===== src/rtl/core_inst_sequencer_if.sv =====
// core_inst_sequencer_if: host/core-side bundle for the instruction sequencer.
// master = host driving start/combine/valids, slave = the sequencer.
interface core_inst_sequencer_if;
   logic        start;
   logic        combine;
   logic        load_valid;
   logic        load_ready;
   logic        fifo_valid;
   logic [26:0] inst;
   logic        busy;
   logic        done;
   logic [15:0] cycle_cnt;

   modport master (
      output start, combine, load_valid, fifo_valid,
      input  load_ready, inst, busy, done, cycle_cnt
   );

   modport slave (
      input  start, combine, load_valid, fifo_valid,
      output load_ready, inst, busy, done, cycle_cnt
   );
endinterface


===== src/rtl/core_inst_sequencer.sv =====
// core_inst_sequencer: walks one pass of load/kload/exec/drain/norm phases.
// Optional busy-cycle counter enabled by defining SEQ_PERF_CNT_EN.
module core_inst_sequencer #(
   parameter int ROWS     = 8,
   parameter int KROWS    = 8,
   parameter int NORM_LAT = 2
) (
   input logic                 clk,
   input logic                 reset,
   core_inst_sequencer_if.slave bus
);

   typedef enum logic [3:0] {
      S_IDLE, S_LOAD_Q, S_LOAD_K, S_KLOAD, S_EXEC,
      S_DRAIN, S_ACC, S_SYNC, S_DIV, S_DONE
   } state_t;

   localparam logic [4:0] ROWS_N   = 5'(ROWS);
   localparam logic [4:0] ROWS_M1  = 5'(ROWS - 1);
   localparam logic [4:0] KROWS_M1 = 5'(KROWS - 1);
   localparam logic [4:0] LAT      = 5'(NORM_LAT);
   localparam logic [4:0] DIV_M1   = 5'(ROWS + NORM_LAT - 1);

   state_t      state_q;
   logic [4:0]  cnt_q;
   logic        combine_q;
   logic [26:0] inst_c;
   logic [3:0]  nadd;

   assign nadd = cnt_q[3:0] - LAT[3:0];

   // Phase FSM: cnt_q indexes the row/beat within the current phase.
   always_ff @(posedge clk or posedge reset) begin
      if (reset) begin
         state_q   <= S_IDLE;
         cnt_q     <= '0;
         combine_q <= 1'b0;
      end else begin
         unique case (state_q)
            S_IDLE: if (bus.start) begin
               combine_q <= bus.combine;
               cnt_q     <= '0;
               state_q   <= S_LOAD_Q;
            end
            S_LOAD_Q: if (bus.load_valid) begin
               if (cnt_q == ROWS_M1) begin
                  cnt_q   <= '0;
                  state_q <= S_LOAD_K;
               end else cnt_q <= cnt_q + 5'd1;
            end
            S_LOAD_K: if (bus.load_valid) begin
               if (cnt_q == KROWS_M1) begin
                  cnt_q   <= '0;
                  state_q <= S_KLOAD;
               end else cnt_q <= cnt_q + 5'd1;
            end
            S_KLOAD: begin
               if (cnt_q == KROWS_M1) begin
                  cnt_q   <= '0;
                  state_q <= S_EXEC;
               end else cnt_q <= cnt_q + 5'd1;
            end
            S_EXEC: begin
               if (cnt_q == ROWS_M1) begin
                  cnt_q   <= '0;
                  state_q <= S_DRAIN;
               end else cnt_q <= cnt_q + 5'd1;
            end
            S_DRAIN: if (bus.fifo_valid) begin
               if (cnt_q == ROWS_M1) begin
                  cnt_q   <= '0;
                  state_q <= S_ACC;
               end else cnt_q <= cnt_q + 5'd1;
            end
            S_ACC: begin
               if (cnt_q == ROWS_M1) begin
                  cnt_q   <= '0;
                  state_q <= S_SYNC;
               end else cnt_q <= cnt_q + 5'd1;
            end
            S_SYNC: state_q <= S_DIV;
            S_DIV: begin
               if (cnt_q == DIV_M1) begin
                  cnt_q   <= '0;
                  state_q <= S_DONE;
               end else cnt_q <= cnt_q + 5'd1;
            end
            S_DONE: state_q <= S_IDLE;
            default: state_q <= S_IDLE;
         endcase
      end
   end

   // Instruction word decode from state, beat counter and captured combine.
   always_comb begin
      inst_c = '0;
      unique case (state_q)
         S_LOAD_Q: if (bus.load_valid) begin
            inst_c[4]     = 1'b1;
            inst_c[15:12] = cnt_q[3:0];
         end
         S_LOAD_K: if (bus.load_valid) begin
            inst_c[2]     = 1'b1;
            inst_c[15:12] = cnt_q[3:0];
         end
         S_KLOAD: begin
            inst_c[3]     = 1'b1;
            inst_c[6]     = 1'b1;
            inst_c[15:12] = cnt_q[3:0];
         end
         S_EXEC: begin
            inst_c[5]     = 1'b1;
            inst_c[7]     = 1'b1;
            inst_c[15:12] = cnt_q[3:0];
         end
         S_DRAIN: if (bus.fifo_valid) begin
            inst_c[16]   = 1'b1;
            inst_c[0]    = 1'b1;
            inst_c[11:8] = cnt_q[3:0];
         end
         S_ACC: begin
            inst_c[1]    = 1'b1;
            inst_c[18]   = 1'b1;
            inst_c[17]   = combine_q;
            inst_c[11:8] = cnt_q[3:0];
         end
         S_SYNC: inst_c[17] = combine_q;
         S_DIV: begin
            inst_c[17] = combine_q;
            if (cnt_q < ROWS_N) begin
               inst_c[1]    = 1'b1;
               inst_c[19]   = 1'b1;
               inst_c[11:8] = cnt_q[3:0];
            end
            if (cnt_q >= LAT) begin
               inst_c[22]    = 1'b1;
               inst_c[26:23] = nadd;
            end
         end
         default: inst_c = '0;
      endcase
   end

   assign bus.inst       = inst_c;
   assign bus.busy       = (state_q != S_IDLE);
   assign bus.done       = (state_q == S_DONE);
   assign bus.load_ready = (state_q == S_LOAD_Q) || (state_q == S_LOAD_K);

`ifdef SEQ_PERF_CNT_EN
   logic [15:0] cyc_q;

   // Busy-cycle counter: cleared on accepted start, saturating.
   always_ff @(posedge clk or posedge reset) begin
      if (reset) begin
         cyc_q <= '0;
      end else if (state_q == S_IDLE) begin
         if (bus.start) cyc_q <= '0;
      end else if (cyc_q != 16'hFFFF) begin
         cyc_q <= cyc_q + 16'd1;
      end
   end

   assign bus.cycle_cnt = cyc_q;
`else
   assign bus.cycle_cnt = '0;
`endif

endmodule

===== src/flat_wrapper.sv =====
// flat-port wrapper written by rule: the top's interface ports become plain ports
module core_inst_sequencer_flat 
#(
   parameter int ROWS     = 8,
   parameter int KROWS    = 8,
   parameter int NORM_LAT = 2
)
  (clk, reset, bus_start, bus_combine, bus_load_valid, bus_fifo_valid, bus_load_ready, bus_inst, bus_busy, bus_done, bus_cycle_cnt);
  core_inst_sequencer_if bus_i ();
  input logic clk;
  input logic reset;
  input wire logic [$bits(bus_i.start)-1:0] bus_start;
  input wire logic [$bits(bus_i.combine)-1:0] bus_combine;
  input wire logic [$bits(bus_i.load_valid)-1:0] bus_load_valid;
  input wire logic [$bits(bus_i.fifo_valid)-1:0] bus_fifo_valid;
  output wire logic [$bits(bus_i.load_ready)-1:0] bus_load_ready;
  output wire logic [$bits(bus_i.inst)-1:0] bus_inst;
  output wire logic [$bits(bus_i.busy)-1:0] bus_busy;
  output wire logic [$bits(bus_i.done)-1:0] bus_done;
  output wire logic [$bits(bus_i.cycle_cnt)-1:0] bus_cycle_cnt;
  assign bus_i.start = bus_start;
  assign bus_i.combine = bus_combine;
  assign bus_i.load_valid = bus_load_valid;
  assign bus_i.fifo_valid = bus_fifo_valid;
  assign bus_load_ready = bus_i.load_ready;
  assign bus_inst = bus_i.inst;
  assign bus_busy = bus_i.busy;
  assign bus_done = bus_i.done;
  assign bus_cycle_cnt = bus_i.cycle_cnt;
  core_inst_sequencer #(.ROWS(ROWS), .KROWS(KROWS), .NORM_LAT(NORM_LAT)) u_core (.clk(clk), .reset(reset), .bus(bus_i));
endmodule

===== config.mk =====
export PLATFORM = ihp-sg13g2
export DESIGN_NAME = core_inst_sequencer_flat
export DESIGN_NICKNAME = d
export VERILOG_FILES = /design/src/rtl/core_inst_sequencer_if.sv /design/src/rtl/core_inst_sequencer.sv /design/src/flat_wrapper.sv
export SDC_FILE = /design/constraint.sdc
export NUM_CORES = 1
export LEC_CHECK = 0
export ABC_AREA = 1
export BUFFER_PORTS_ARGS = -buffer_cell sg13g2_buf_1
export CELL_PAD_IN_SITES_DETAIL_PLACEMENT = 0
export CELL_PAD_IN_SITES_GLOBAL_PLACEMENT = 1
export CORE_AREA = 20 20 91 94
export DETAILED_ROUTE_END_ITERATION = 12
export DIE_AREA = 0 0 111 114
export GPL_TIMING_DRIVEN = 0
export MAX_ROUTING_LAYER = Metal4
export PLACE_DENSITY = 0.84
export SLEW_MARGIN = 30
export SYNTH_ARGS = -nofsm -noshare
export SYNTH_HDL_FRONTEND = slang
export SYNTH_SLANG_ARGS = --single-unit

===== constraint.sdc =====
create_clock -name clk -period 2.15 [get_ports clk]
set_clock_uncertainty 0.2 [all_clocks]
set_input_delay 0.1075 -clock clk [delete_from_list [all_inputs] [get_ports clk]]
set_output_delay 0.1075 -clock clk [all_outputs]
set_load 0.1 [all_outputs]

Word level (Yosys, flattened, before mapping). Cells that the tools add are included.

Bits in registers: 10. ROM bits: 0. Input port bits: 6. Output and inout bits: 46. Latch bits: 0. Memories kept: 0. Memory bits (writable): 0.

Muxes and demuxes: 37. Add/sub/neg operators: 2. $lt $le $gt $ge: 2. Equality and inequality tests: 23. Multiply operators: 0. Shifts and indexed selects: 0. Divide/modulo/power cells: 0. Bitwise logic cells: 0. Reductions and logical operators: 11.

Operators by type and width (count): 2-to-1 mux 4 bit (14); one-hot mux 4 bit (9 select lines) (1); 2-to-1 mux 5 bit (7); one-hot mux 5 bit (5 select lines) (1); equality test 4 x 3 -> 1 bit, second input constant (4); inequality test 2 x 1 -> 1 bit, second input constant (8); one-hot mux 4 bit (3 select lines) (1); 2-to-1 mux 1 bit (11); AND reduction 11 bit (1); equality test 4 x 2 -> 1 bit, second input constant (2); equality test 4 bit, second input constant (2); inequality test 2 bit, second input constant (4); one-hot mux 4 bit (2 select lines) (1); OR reduction 3 bit (2); adder 5 x 1 -> 5 bit, second input constant (1); equality test 5 x 3 -> 1 bit, second input constant (1); equality test 5 x 4 -> 1 bit, second input constant (1); >= comparator 5 x 2 -> 1 bit, second input constant (1); less-than comparator 5 x 4 -> 1 bit, second input constant (1); nonzero test 5 bit (1); equality test 4 x 1 -> 1 bit, second input constant (1); zero test 4 bit (1); AND reduction 4 bit (1); nonzero test 4 bit (1); other kinds (5) (6).

Depth between registers and ports, before layout. Gate-level depths: netlist (run 1).

Depth after elaboration: 4. Mapped depth: 11.

Least setup slack after synthesis (run 1). No wires, ideal clock.

Path type: flip-flop to output port. From: register u_core.state_q[2]. To: output bus_inst[10]. Path buffers: 0. Arrival time: 2.405 ns. Cell stages (with the launch flop): 7. Slack: -0.563 ns. Required time: 1.842 ns. Cells stage by stage: dfrbpq_1 -> nand2_2 -> nor2_1 -> inv_1 -> o21ai_1 -> nor2_1 -> nor2_1.

Cells in the longest elaborated chain, start to end: 2. Elaborated cells on any way between the ends: 4.

RTL lines: start, declared (RTL line core_inst_sequencer.sv:24) `state_t state_q;`; start signal, assigned (RTL line core_inst_sequencer.sv:35) `state_q <= S_IDLE;`; start signal, assigned (RTL line core_inst_sequencer.sv:43) `state_q <= S_LOAD_Q;`; start signal, assigned (RTL line core_inst_sequencer.sv:48) `state_q <= S_LOAD_K;`; equality test 4 bit or equality test 4 x 3 -> 1 bit (tied branches) (RTL line core_inst_sequencer.sv:97) `unique case (state_q)`; one-hot mux 4 bit (3 select lines) (*) (RTL line core_inst_sequencer.sv:97); end, declared (RTL line flat_wrapper.sv:17) `output wire logic [$bits(bus_i.inst)-1:0] bus_inst;`.

Every way passes the cells marked *; elsewhere a longest branch is shown, timed or not.

Worst setup path in the final report (run 1).
From: register u_core.state_q[2]. To: register u_core.combine_q.

Cells in the longest elaborated chain, start to end: 2.

RTL lines: zero test 4 bit (RTL line core_inst_sequencer.sv:39) `unique case (state_q)`; AND reduction 2 bit (no line); end signal, assigned (RTL line core_inst_sequencer.sv:41) `combine_q <= bus.combine;`; end, declared (RTL line core_inst_sequencer.sv:26) `logic combine_q;`.

Every way passes these cells. A chain may end at the register's enable or synchronous reset.

==> metrics, run 1 <==
outcome completed; Final Cell Area ~0.0022 sq mm; relative slew slack 0.826; synthesized area per cell roughly 11 sq um; per-cell routed wire length 18.5 um; Antenna Cells 0; TritonCTS buffer count 3; worst-path maximum fanout 6; drt via density roughly 4.5; post-synth cell types 22; Hold Path Class in2reg; Setup CP Type reg2reg; full die area about 0.013 sq mm; fmax between 500 and 600 MHz; layer with the highest usage Metal2; most common cell after layout, fill and taps aside buf_1; Die H approximately 110 um; most frequent cells in the layout buf_1, inv_1, nand2_1, nor2_1, tielo; Synth Warn # 1; Die W 111 um; slew of the pin with the lowest slew margin approximately 0.44 ns; Metal3 Use GR 0.0872; CTS tree done; DRT Wirelength 4030 um; Final setup viols 0; GP Congestion between 0.7 and 0.8; PD cells 681 mW/mm^2; via count 982; RSZ-0062 raised after global routing false; Tmin final about 1.9 ns; vias in the first global route ~1100; Hold Vio Cnt, Final 0; Sink Count 10; fin worst setup slack around 0.27 ns; initial core utilization 0.358; TAP cells 0; Final ANT Viol Nets 0; drt pass-1 iters 4; FP Rows 18; sequential share of the synthesized area 0.285; GR Util Metal2 0.104; Metal4 Usage GRT 0; insertion delay to the later sink of the worst-skew pair around 0.17 ns; Max-cap violations 0; Setup crit end kind flip-flop; first-pass GRT wire length approximately 6500 um; antenna violations before repair 0; pins over their fanout limit 0; fin crit share 0.877; DP Area about 0.0021 sq mm; pin count of the biggest net entering global routing 9; share of cells above drive strength 1 0.183; Final #Nets 226; Core ar. between 0.004 and 0.005 sq mm; Total Routing Usage GR 0.0664; Static Leak approximately 170 nW; DRC violations left 0; DRT iter0 DRCs 58; Worst Setup Start Kind flip-flop; DP HPWL 3440 um; Cell Area, Synth ~0.0017 sq mm; GRT overflow 0; clk buf depth 2; peak supply drop approximately 11 mV; flops & latches, synth 10; Syn Inst Count 160; clock slew at reported path FFs roughly 0.05 ns; TNS Setup 0 ns; Clock Root Buffer buf_4; post-layout instance count excluding filler cells ~220; Crit path required time roughly 2.0 ns; Place WS ~0.68 ns; # IOs 52; dpl cells 211; Area Growth Syn to Fin 29.9%; H-tree levels 1; final worst hold slack between 0.1 and 0.15 ns; Port-buffer cells 33; worst endpoint data arrival time about 1.7 ns; post_cts resized 0; max-slew violations 0
-- area by class of cell --
class,instances,area (sq um)
Clock buffer,3,43.5
Multi-Input combinational cell,99,929
Sequential cell,10,490
Tie cell,18,131
Inverter,29,172
Timing Repair Buffer,38,312
Buffer,21,152
Fill cell,319,2570
-- critical path: stages, from the launching register on --
cell	delay [ns]
dfrbpq_1	0.24
nor2_2	0.16
nand2_2	0.15
inv_1	0.08
nand2_1	0.08
nor2_1	0.07
dlygate4sd3_1	0.38
a21oi_1	0.03
dlygate4sd3_1	0.38
-- synthesized netlist by cell type --
cell / instances / area, sq um
nor2_1: 26 / 189
inv_1: 22 / 120
buf_1: 21 / 152
nand2_1: 20 / 145
nand2_2: 14 / 152
dfrbpq_1: 10 / 490
o21ai_1: 8 / 72.6
inv_2: 7 / 50.8
nand3_1: 6 / 54.4
nor2_2: 6 / 65.3
a21oi_1: 5 / 45.4
xnor2_1: 3 / 43.5
nand3b_1: 2 / 25.4
nor3_1: 2 / 18.1
a21oi_2: 1 / 14.5
a22oi_1: 1 / 10.8
and3_1: 1 / 12.7
nand2b_1: 1 / 9.07
nor2b_2: 1 / 12.7
nor4_1: 1 / 10.9
tielo: 1 / 7.26
xor2_1: 1 / 14.5
-- cell families after synthesis --
group / count (synthesis) / synth area share
xor gates and xnor gates: 4 / 0.0338
AOI/OAI and AO/OA: 15 / 0.0835
and+or+nand+nor: 80 / 0.405
DFF: 10 / 0.285
other: 1 / 0.00423
buffers and inverters: 50 / 0.188
-- repair_timing --
action | CTS | global route
hold endpoints to repair | 3 | 0
setup buffers | 0 | 0
hold buffers | 4 | 0
-- sequential cells by signal, summed over array words and instances, names as in the netlist --
name	count
u_core.combine_q	1
u_core.cnt_q	5
u_core.state_q	4
-- path summary, 6_finish.rpt --
kind,from,to,slack (ns),cells after the start
max in group asynchronous,reset,u_core.cnt_q[3],1.08,4
min in group asynchronous,reset,u_core.state_q[2],0.36,3
setup / recovery,u_core.state_q[2],u_core.combine_q,0.27,8
hold reg to reg,u_core.cnt_q[3],u_core.cnt_q[3],0.14,2
hold / removal,bus_start,u_core.state_q[0],0.12,7
setup reg to reg,u_core.state_q[2],u_core.combine_q,0.27,8
-- metal layers --
metal	part of all wire	wire, um
Metal5	0	0
Metal3	0.52	2100
Metal4	0.00099	4
Metal2	0.48	1920
-- power by group --
part | internal [mW] | switching [mW]
registers | 0.350 | 0.0576
logic | 0.227 | 0.787
clock network | 0.0513 | 0.0456
total | 0.629 | 0.890
-- per-stage QoR --
stage,total power [mW],util
finish,1.52,0.464
global route,1.62,0.464
CTS,1.53,0.464
detailed placement,1.41,0.442
global placement,1.41,0.440
floorplan,1.26,-
Note: power is estimated with default switching activity, not from simulation.
==> run 2: changes to the inputs <==
--- a/config.mk
+++ b/config.mk
@@ -9,12 +9,12 @@
 export BUFFER_PORTS_ARGS = -buffer_cell sg13g2_buf_1
 export CELL_PAD_IN_SITES_DETAIL_PLACEMENT = 0
 export CELL_PAD_IN_SITES_GLOBAL_PLACEMENT = 1
-export CORE_AREA = 20 20 91 94
+export CORE_AREA = 20 20 94 97
 export DETAILED_ROUTE_END_ITERATION = 12
-export DIE_AREA = 0 0 111 114
+export DIE_AREA = 0 0 114 117
 export GPL_TIMING_DRIVEN = 0
 export MAX_ROUTING_LAYER = Metal4
-export PLACE_DENSITY = 0.84
+export PLACE_DENSITY = 0.79
 export SLEW_MARGIN = 30
 export SYNTH_ARGS = -nofsm -noshare
 export SYNTH_HDL_FRONTEND = slang
==> constraint.sdc (replaced) <==
create_clock -name clk -period 2.1 [get_ports clk]
set_clock_uncertainty 0.2 [all_clocks]
set_input_delay 0.105 -clock clk [delete_from_list [all_inputs] [get_ports clk]]
set_output_delay 0.105 -clock clk [all_outputs]
set_load 0.1 [all_outputs]
==> run 2 against run 1 <==
  * Clock power increased by 5%
  * Sequential power up 3%
  * Total power is 3.4% higher
  * Non-clock buffer count unchanged
  * First-iteration DRC count shrank 55%
  * Critical path depth did not move
  * Design area rose by 0.90%
  * Critical endpoint unchanged
  * Largest cell class unchanged
  * Largest power group unchanged
==> metrics, run 2 (same netlist as run 1, synthesis figures left out) <==
GRT overflow 0; RSZ-0062 raised after global routing false; PD cells between 600 and 700 mW/mm^2; clock slew at reported path FFs about 0.05 ns; GP Congestion roughly 0.62; Static Leak just under 200 nW; drt via density between 4 and 5; Area Growth Syn to Fin 31.1%; vias in the first global route roughly 1000; DRC violations left 0; final worst hold slack roughly 0.12 ns; Core ar. about 0.0053 sq mm; insertion delay to the later sink of the worst-skew pair 0.17 ns; Hold Vio Cnt, Final 0; outcome completed; post-layout instance count excluding filler cells about 220; Final #Nets between 200 and 250; TritonCTS buffer count 3; FP Rows 19; TAP cells 0; WL Metal2 roughly 2500 um; Final setup viols 0; Final ANT Viol Nets 0; Port-buffer cells 33; max FFs per register 5; drt pass-1 iters 4; relative slew slack 0.828; register bank with the most flops u_core.cnt_q; CP max stage delay roughly 0.38 ns; # IOs 52; critical-path cell list nor2_2 -> nand2_2 -> inv_1 -> nand2_1 -> nor2_1 -> dlygate4sd3_1 -> a21oi_1 -> dlygate4sd3_1; pin count of the biggest net entering global routing 9; peak supply drop between 3 and 4 mV; Worst Setup Start Kind flip-flop; CTS tree done; Die H about 120 um; most frequent cells in the layout buf_1, inv_1, nand2_1, nor2_1, tielo; Die W around 110 um; Crit path required time just under 2 ns; initial core utilization 0.325; dpl cells around 210; Crit-path slowest cell dlygate4sd3_1; slew of the pin with the lowest slew margin about 0.43 ns; fin crit share 0.896; worst-path maximum fanout 6; Setup crit end kind flip-flop; Sink Count 10; DRT Wirelength between 4000 and 5000 um; H-tree levels 1; Post-CTS Setup Bufs 0; per-cell routed wire length between 15 and 20 um; Regs by FF count u_core.cnt_q: 5 flops, u_core.state_q: 4 flops, u_core.combine_q: 1 flops; Metal3 Wirelength 1670 um; most common cell after layout, fill and taps aside buf_1; Metal4 wire length between 20 and 30 um; clk buf depth 2; antenna violations before repair 0; Total Routing Usage GR 0.0653; Clock Root Buffer buf_4; # fillers around 370; Tmin final 1.88 ns; Hold Path Class in2reg; via count between 900 and 1000; fmax roughly 530 MHz; Max-cap violations 0; Setup CP Type reg2reg; DP HPWL 3610 um; pins over their fanout limit 0; worst endpoint data arrival time around 1.7 ns; first-pass GRT wire length slightly below 7000 um; full die area about 0.013 sq mm; share of cells above drive strength 1 0.196; Critical Path Most Common Cell dlygate4sd3_1; max-slew violations 0; post_cts resized 0; Antenna Cells 0; DRT iter0 DRCs 26
run 2: report_power, final:
part	switching, mW	internal [mW]	total [mW]
registers	0.0609	0.361	0.422
logic	0.812	0.234	1.05
clock network	0.0443	0.0578	0.102
run 2: repair_timing:
action | in CTS | in global routing
endpoints found under the hold margin | 3 | 0
hold buffers | 4 | 0
setup endpoints to repair | 0 | 0
run 2: per-stage QoR:
stage / TNS [ns] / utilization / power (mW) / area (sq um) / setup WS (ns)
after global placement: 0 / 0.403 / 1.46 / 2130 / 0.570
after detailed placement: 0 / 0.405 / 1.46 / 2130 / 0.566
after floorplan: -1.11 / - / 1.29 / 1890 / -0.175
after CTS: 0 / 0.427 / 1.58 / 2250 / 0.205
after global routing: 0 / 0.427 / 1.69 / 2250 / 0.0702
final: 0 / 0.427 / 1.57 / 2250 / 0.217
run 2: area by class of cell:
cell class,count,area [sq um],share of cell area
tie cells,18,131,0.0581
plain buffers,21,152,0.0677
flip-flops and latches,10,494,0.219
multi-input cells,99,934,0.415
inverters,29,176,0.0782
clock buffers,4,50.8,0.0226
repair buffers,38,312,0.139
run 2: worst paths after layout:
check / startpoint / to / slack [ns] / cells after the start
min in group asynchronous: reset / u_core.state_q[3] / 0.36 / 3
max in group asynchronous: reset / u_core.state_q[0] / 1.03 / 4
worst min register to register: u_core.cnt_q[3] / u_core.cnt_q[3] / 0.15 / 2
worst max-delay path: u_core.state_q[2] / u_core.combine_q / 0.22 / 8
worst max register to register: u_core.state_q[2] / u_core.combine_q / 0.22 / 8
worst min-delay path: bus_start / u_core.state_q[0] / 0.12 / 7
run 2: worst max-delay path: cells and delay by family (launching register included):
family / cells / cell delay [ns]
buffers and inverters: 3 / 0.83
AND/OR/NAND/NOR: 4 / 0.47
AO/OA/AOI/OAI: 1 / 0.04
flip-flops: 1 / 0.24
run 2: routing by layer:
| metal | up-vias | track usage | share of wire |
|---|---|---|---|
| Metal5 | - | - | 0 |
| Metal4 | 0 | 0 | 0.0069 |
| Metal3 | 8 | 0.0699 | 0.40 |
| Metal2 | 385 | 0.125 | 0.60 |
| Metal1 | 568 | - | - |
==> run 3: changes to the inputs <==
==> constraint.sdc (replaced) <==
create_clock -name clk -period 1.9 [get_ports clk]
set_clock_uncertainty 0.2 [all_clocks]
set_input_delay 0.095 -clock clk [delete_from_list [all_inputs] [get_ports clk]]
set_output_delay 0.095 -clock clk [all_outputs]
set_load 0.1 [all_outputs]
==> run 3 against run 2 <==
  * Non-clock buffer count is 3 higher
  * Count of clock-buffer cells in the layout stayed put
  * First-iteration DRC count grew to 2.5 times the previous value
  * Final cell count is 1.4% higher
  * Worst setup slack worse by 0.099 ns
  * Register-to-register slack worse by 0.099 ns
  * Total power is 12% higher
  * Sequential share of layout area is 0.48 points lower
  * Combinational power is 13% higher
  * Core utilization is 0.96 points higher
==> metrics, run 3 (same netlist as run 1, synthesis figures left out) <==
Place WS around 0.4 ns; CP max stage delay 0.38 ns; total chip power about 1.8 mW; relative slew slack 0.827; clock slew at reported path FFs 0.04 ns; fin worst setup slack around 0.12 ns; Setup CP Type reg2reg; Hold Vio Cnt, Final 0; Port-buffer cells 33; Worst Setup Start Kind flip-flop; Die W 114 um; critical-path cell list nor2_2 -> nand2_2 -> inv_1 -> nand2_1 -> nor2_1 -> dlygate4sd3_1 -> a21oi_1 -> dlygate4sd3_1; fin crit share 0.938; DRC violations left 0; max FFs per register 5; peak supply drop approximately 5.6 mV; Crit path required time between 1.5 and 2 ns; Total Routing Usage GR 0.0607; Final setup viols 0; Static Leak between 150 and 200 nW; Sink Count 10; DP HPWL 3510 um; Tmin final 1.78 ns; Die H between 100 and 150 um; Hold Path Class in2reg; share of cells above drive strength 1 0.230; Antenna Cells 0; via count 998; CTS tree done; max-slew violations 0; DRT iter0 DRCs 65; antenna violations before repair 0; TritonCTS buffer count 3; Setup crit end kind flip-flop; Max-cap violations 0; clk buf depth 2; GRT overflow 0; Area Growth Syn to Fin 34.0%; Clock Root Buffer buf_4; drt pass-1 iters 4; Final #Nets between 200 and 250; FP Rows 19; register bank with the most flops u_core.cnt_q; pin count of the biggest net entering global routing 9; first-pass GRT wire length between 6000 and 7000 um; fmax roughly 560 MHz; GP Congestion 0.580; Core ar. around 0.0053 sq mm; most frequent cells in the layout buf_1, inv_1, nand2_1, nor2_2, tielo; initial core utilization 0.325; Final ANT Viol Nets 0; DRT Wirelength 4070 um; worst endpoint data arrival time ~1.6 ns; insertion delay to the later sink of the worst-skew pair 0.17 ns; slew of the pin with the lowest slew margin about 0.43 ns; # IOs between 50 and 60; TAP cells 0; drt via density around 4.5; Crit-path slowest cell dlygate4sd3_1; Critical Path Most Common Cell dlygate4sd3_1; outcome completed; pins over their fanout limit 0; worst-path maximum fanout 6; Regs by FF count u_core.cnt_q: 5 flops, u_core.state_q: 4 flops, u_core.combine_q: 1 flops; vias in the first global route between 1000 and 1500; H-tree levels 1; full die area around 0.013 sq mm; PD cells around 770 mW/mm^2; RSZ-0062 raised after global routing false; Core Util, Final 0.436; most common cell after layout, fill and taps aside buf_1; per-cell routed wire length ~18 um
[run 3: cell count changes in the layout (fill, tap and decap cells not counted)]
cell	change
buf_1	+3
nor2_1	-8
nor2_2	+8
[run 3: final cells by class]
| class | count | area [sq um] |
|---|---|---|
| buffer | 21 | 152 |
| clock buffer | 4 | 50.8 |
| tie | 18 | 131 |
| timing repair buffer | 41 | 334 |
| multi-input combinational | 99 | 963 |
| sequential | 10 | 494 |
| inverter | 29 | 176 |
| fill | 360 | 2970 |
[run 3: worst paths after layout]
path	from	endpoint	slack [ns]	cells after the start
max reg2reg	u_core.state_q[2]	u_core.combine_q	0.12	8
max	u_core.state_q[2]	u_core.combine_q	0.12	8
min	bus_fifo_valid	u_core.state_q[0]	0.12	7
min reg2reg	u_core.cnt_q[3]	u_core.cnt_q[3]	0.14	2
min in group asynchronous	reset	u_core.cnt_q[3]	0.34	3
max in group asynchronous	reset	u_core.combine_q	0.83	4
[run 3: through the flow]
stage,hold WS [ns],setup TNS (ns),instances,cell area (sq um)
3_3_place_gp,0.0704,0,210,2160
4_1_cts,0.120,0,219,2280
2_1_floorplan,0.00914,-1.21,177,1920
3_5_place_dp,0.0721,0,211,2160
5_1_grt,0.152,0,222,2300
6_report,0.118,0,222,2300
[run 3: what timing repair did]
item | in CTS | in global routing
resized for setup | 0 | 0
endpoints found under the setup margin | 0 | 1
setup buffers | 0 | 3
hold buffers | 4 | 0
hold endpoints to repair | 3 | 0
[run 3: report_power, final]
group          total, mW  switching (mW)  internal (mW)
Sequential         0.462          0.0627          0.399
Clock              0.112          0.0483         0.0639
Combinational       1.19           0.918          0.273
Total               1.77            1.03          0.736
[run 3: critical path: cells and delay by family (launching register included)]
kind | cells | cell delay [ns]
buffers and inverters | 3 | 0.81
AND/OR/NAND/NOR | 4 | 0.40
flip-flops | 1 | 0.24
AO/OA/AOI/OAI | 1 | 0.03
[run 3: routing by layer]
layer / part of all wire / track usage / wire length [um]
Metal2: 0.53 / 0.108 / 2150
Metal4: 0.0044 / 0 / 18
Metal5: 0 / - / 0
Metal3: 0.47 / 0.0716 / 1910
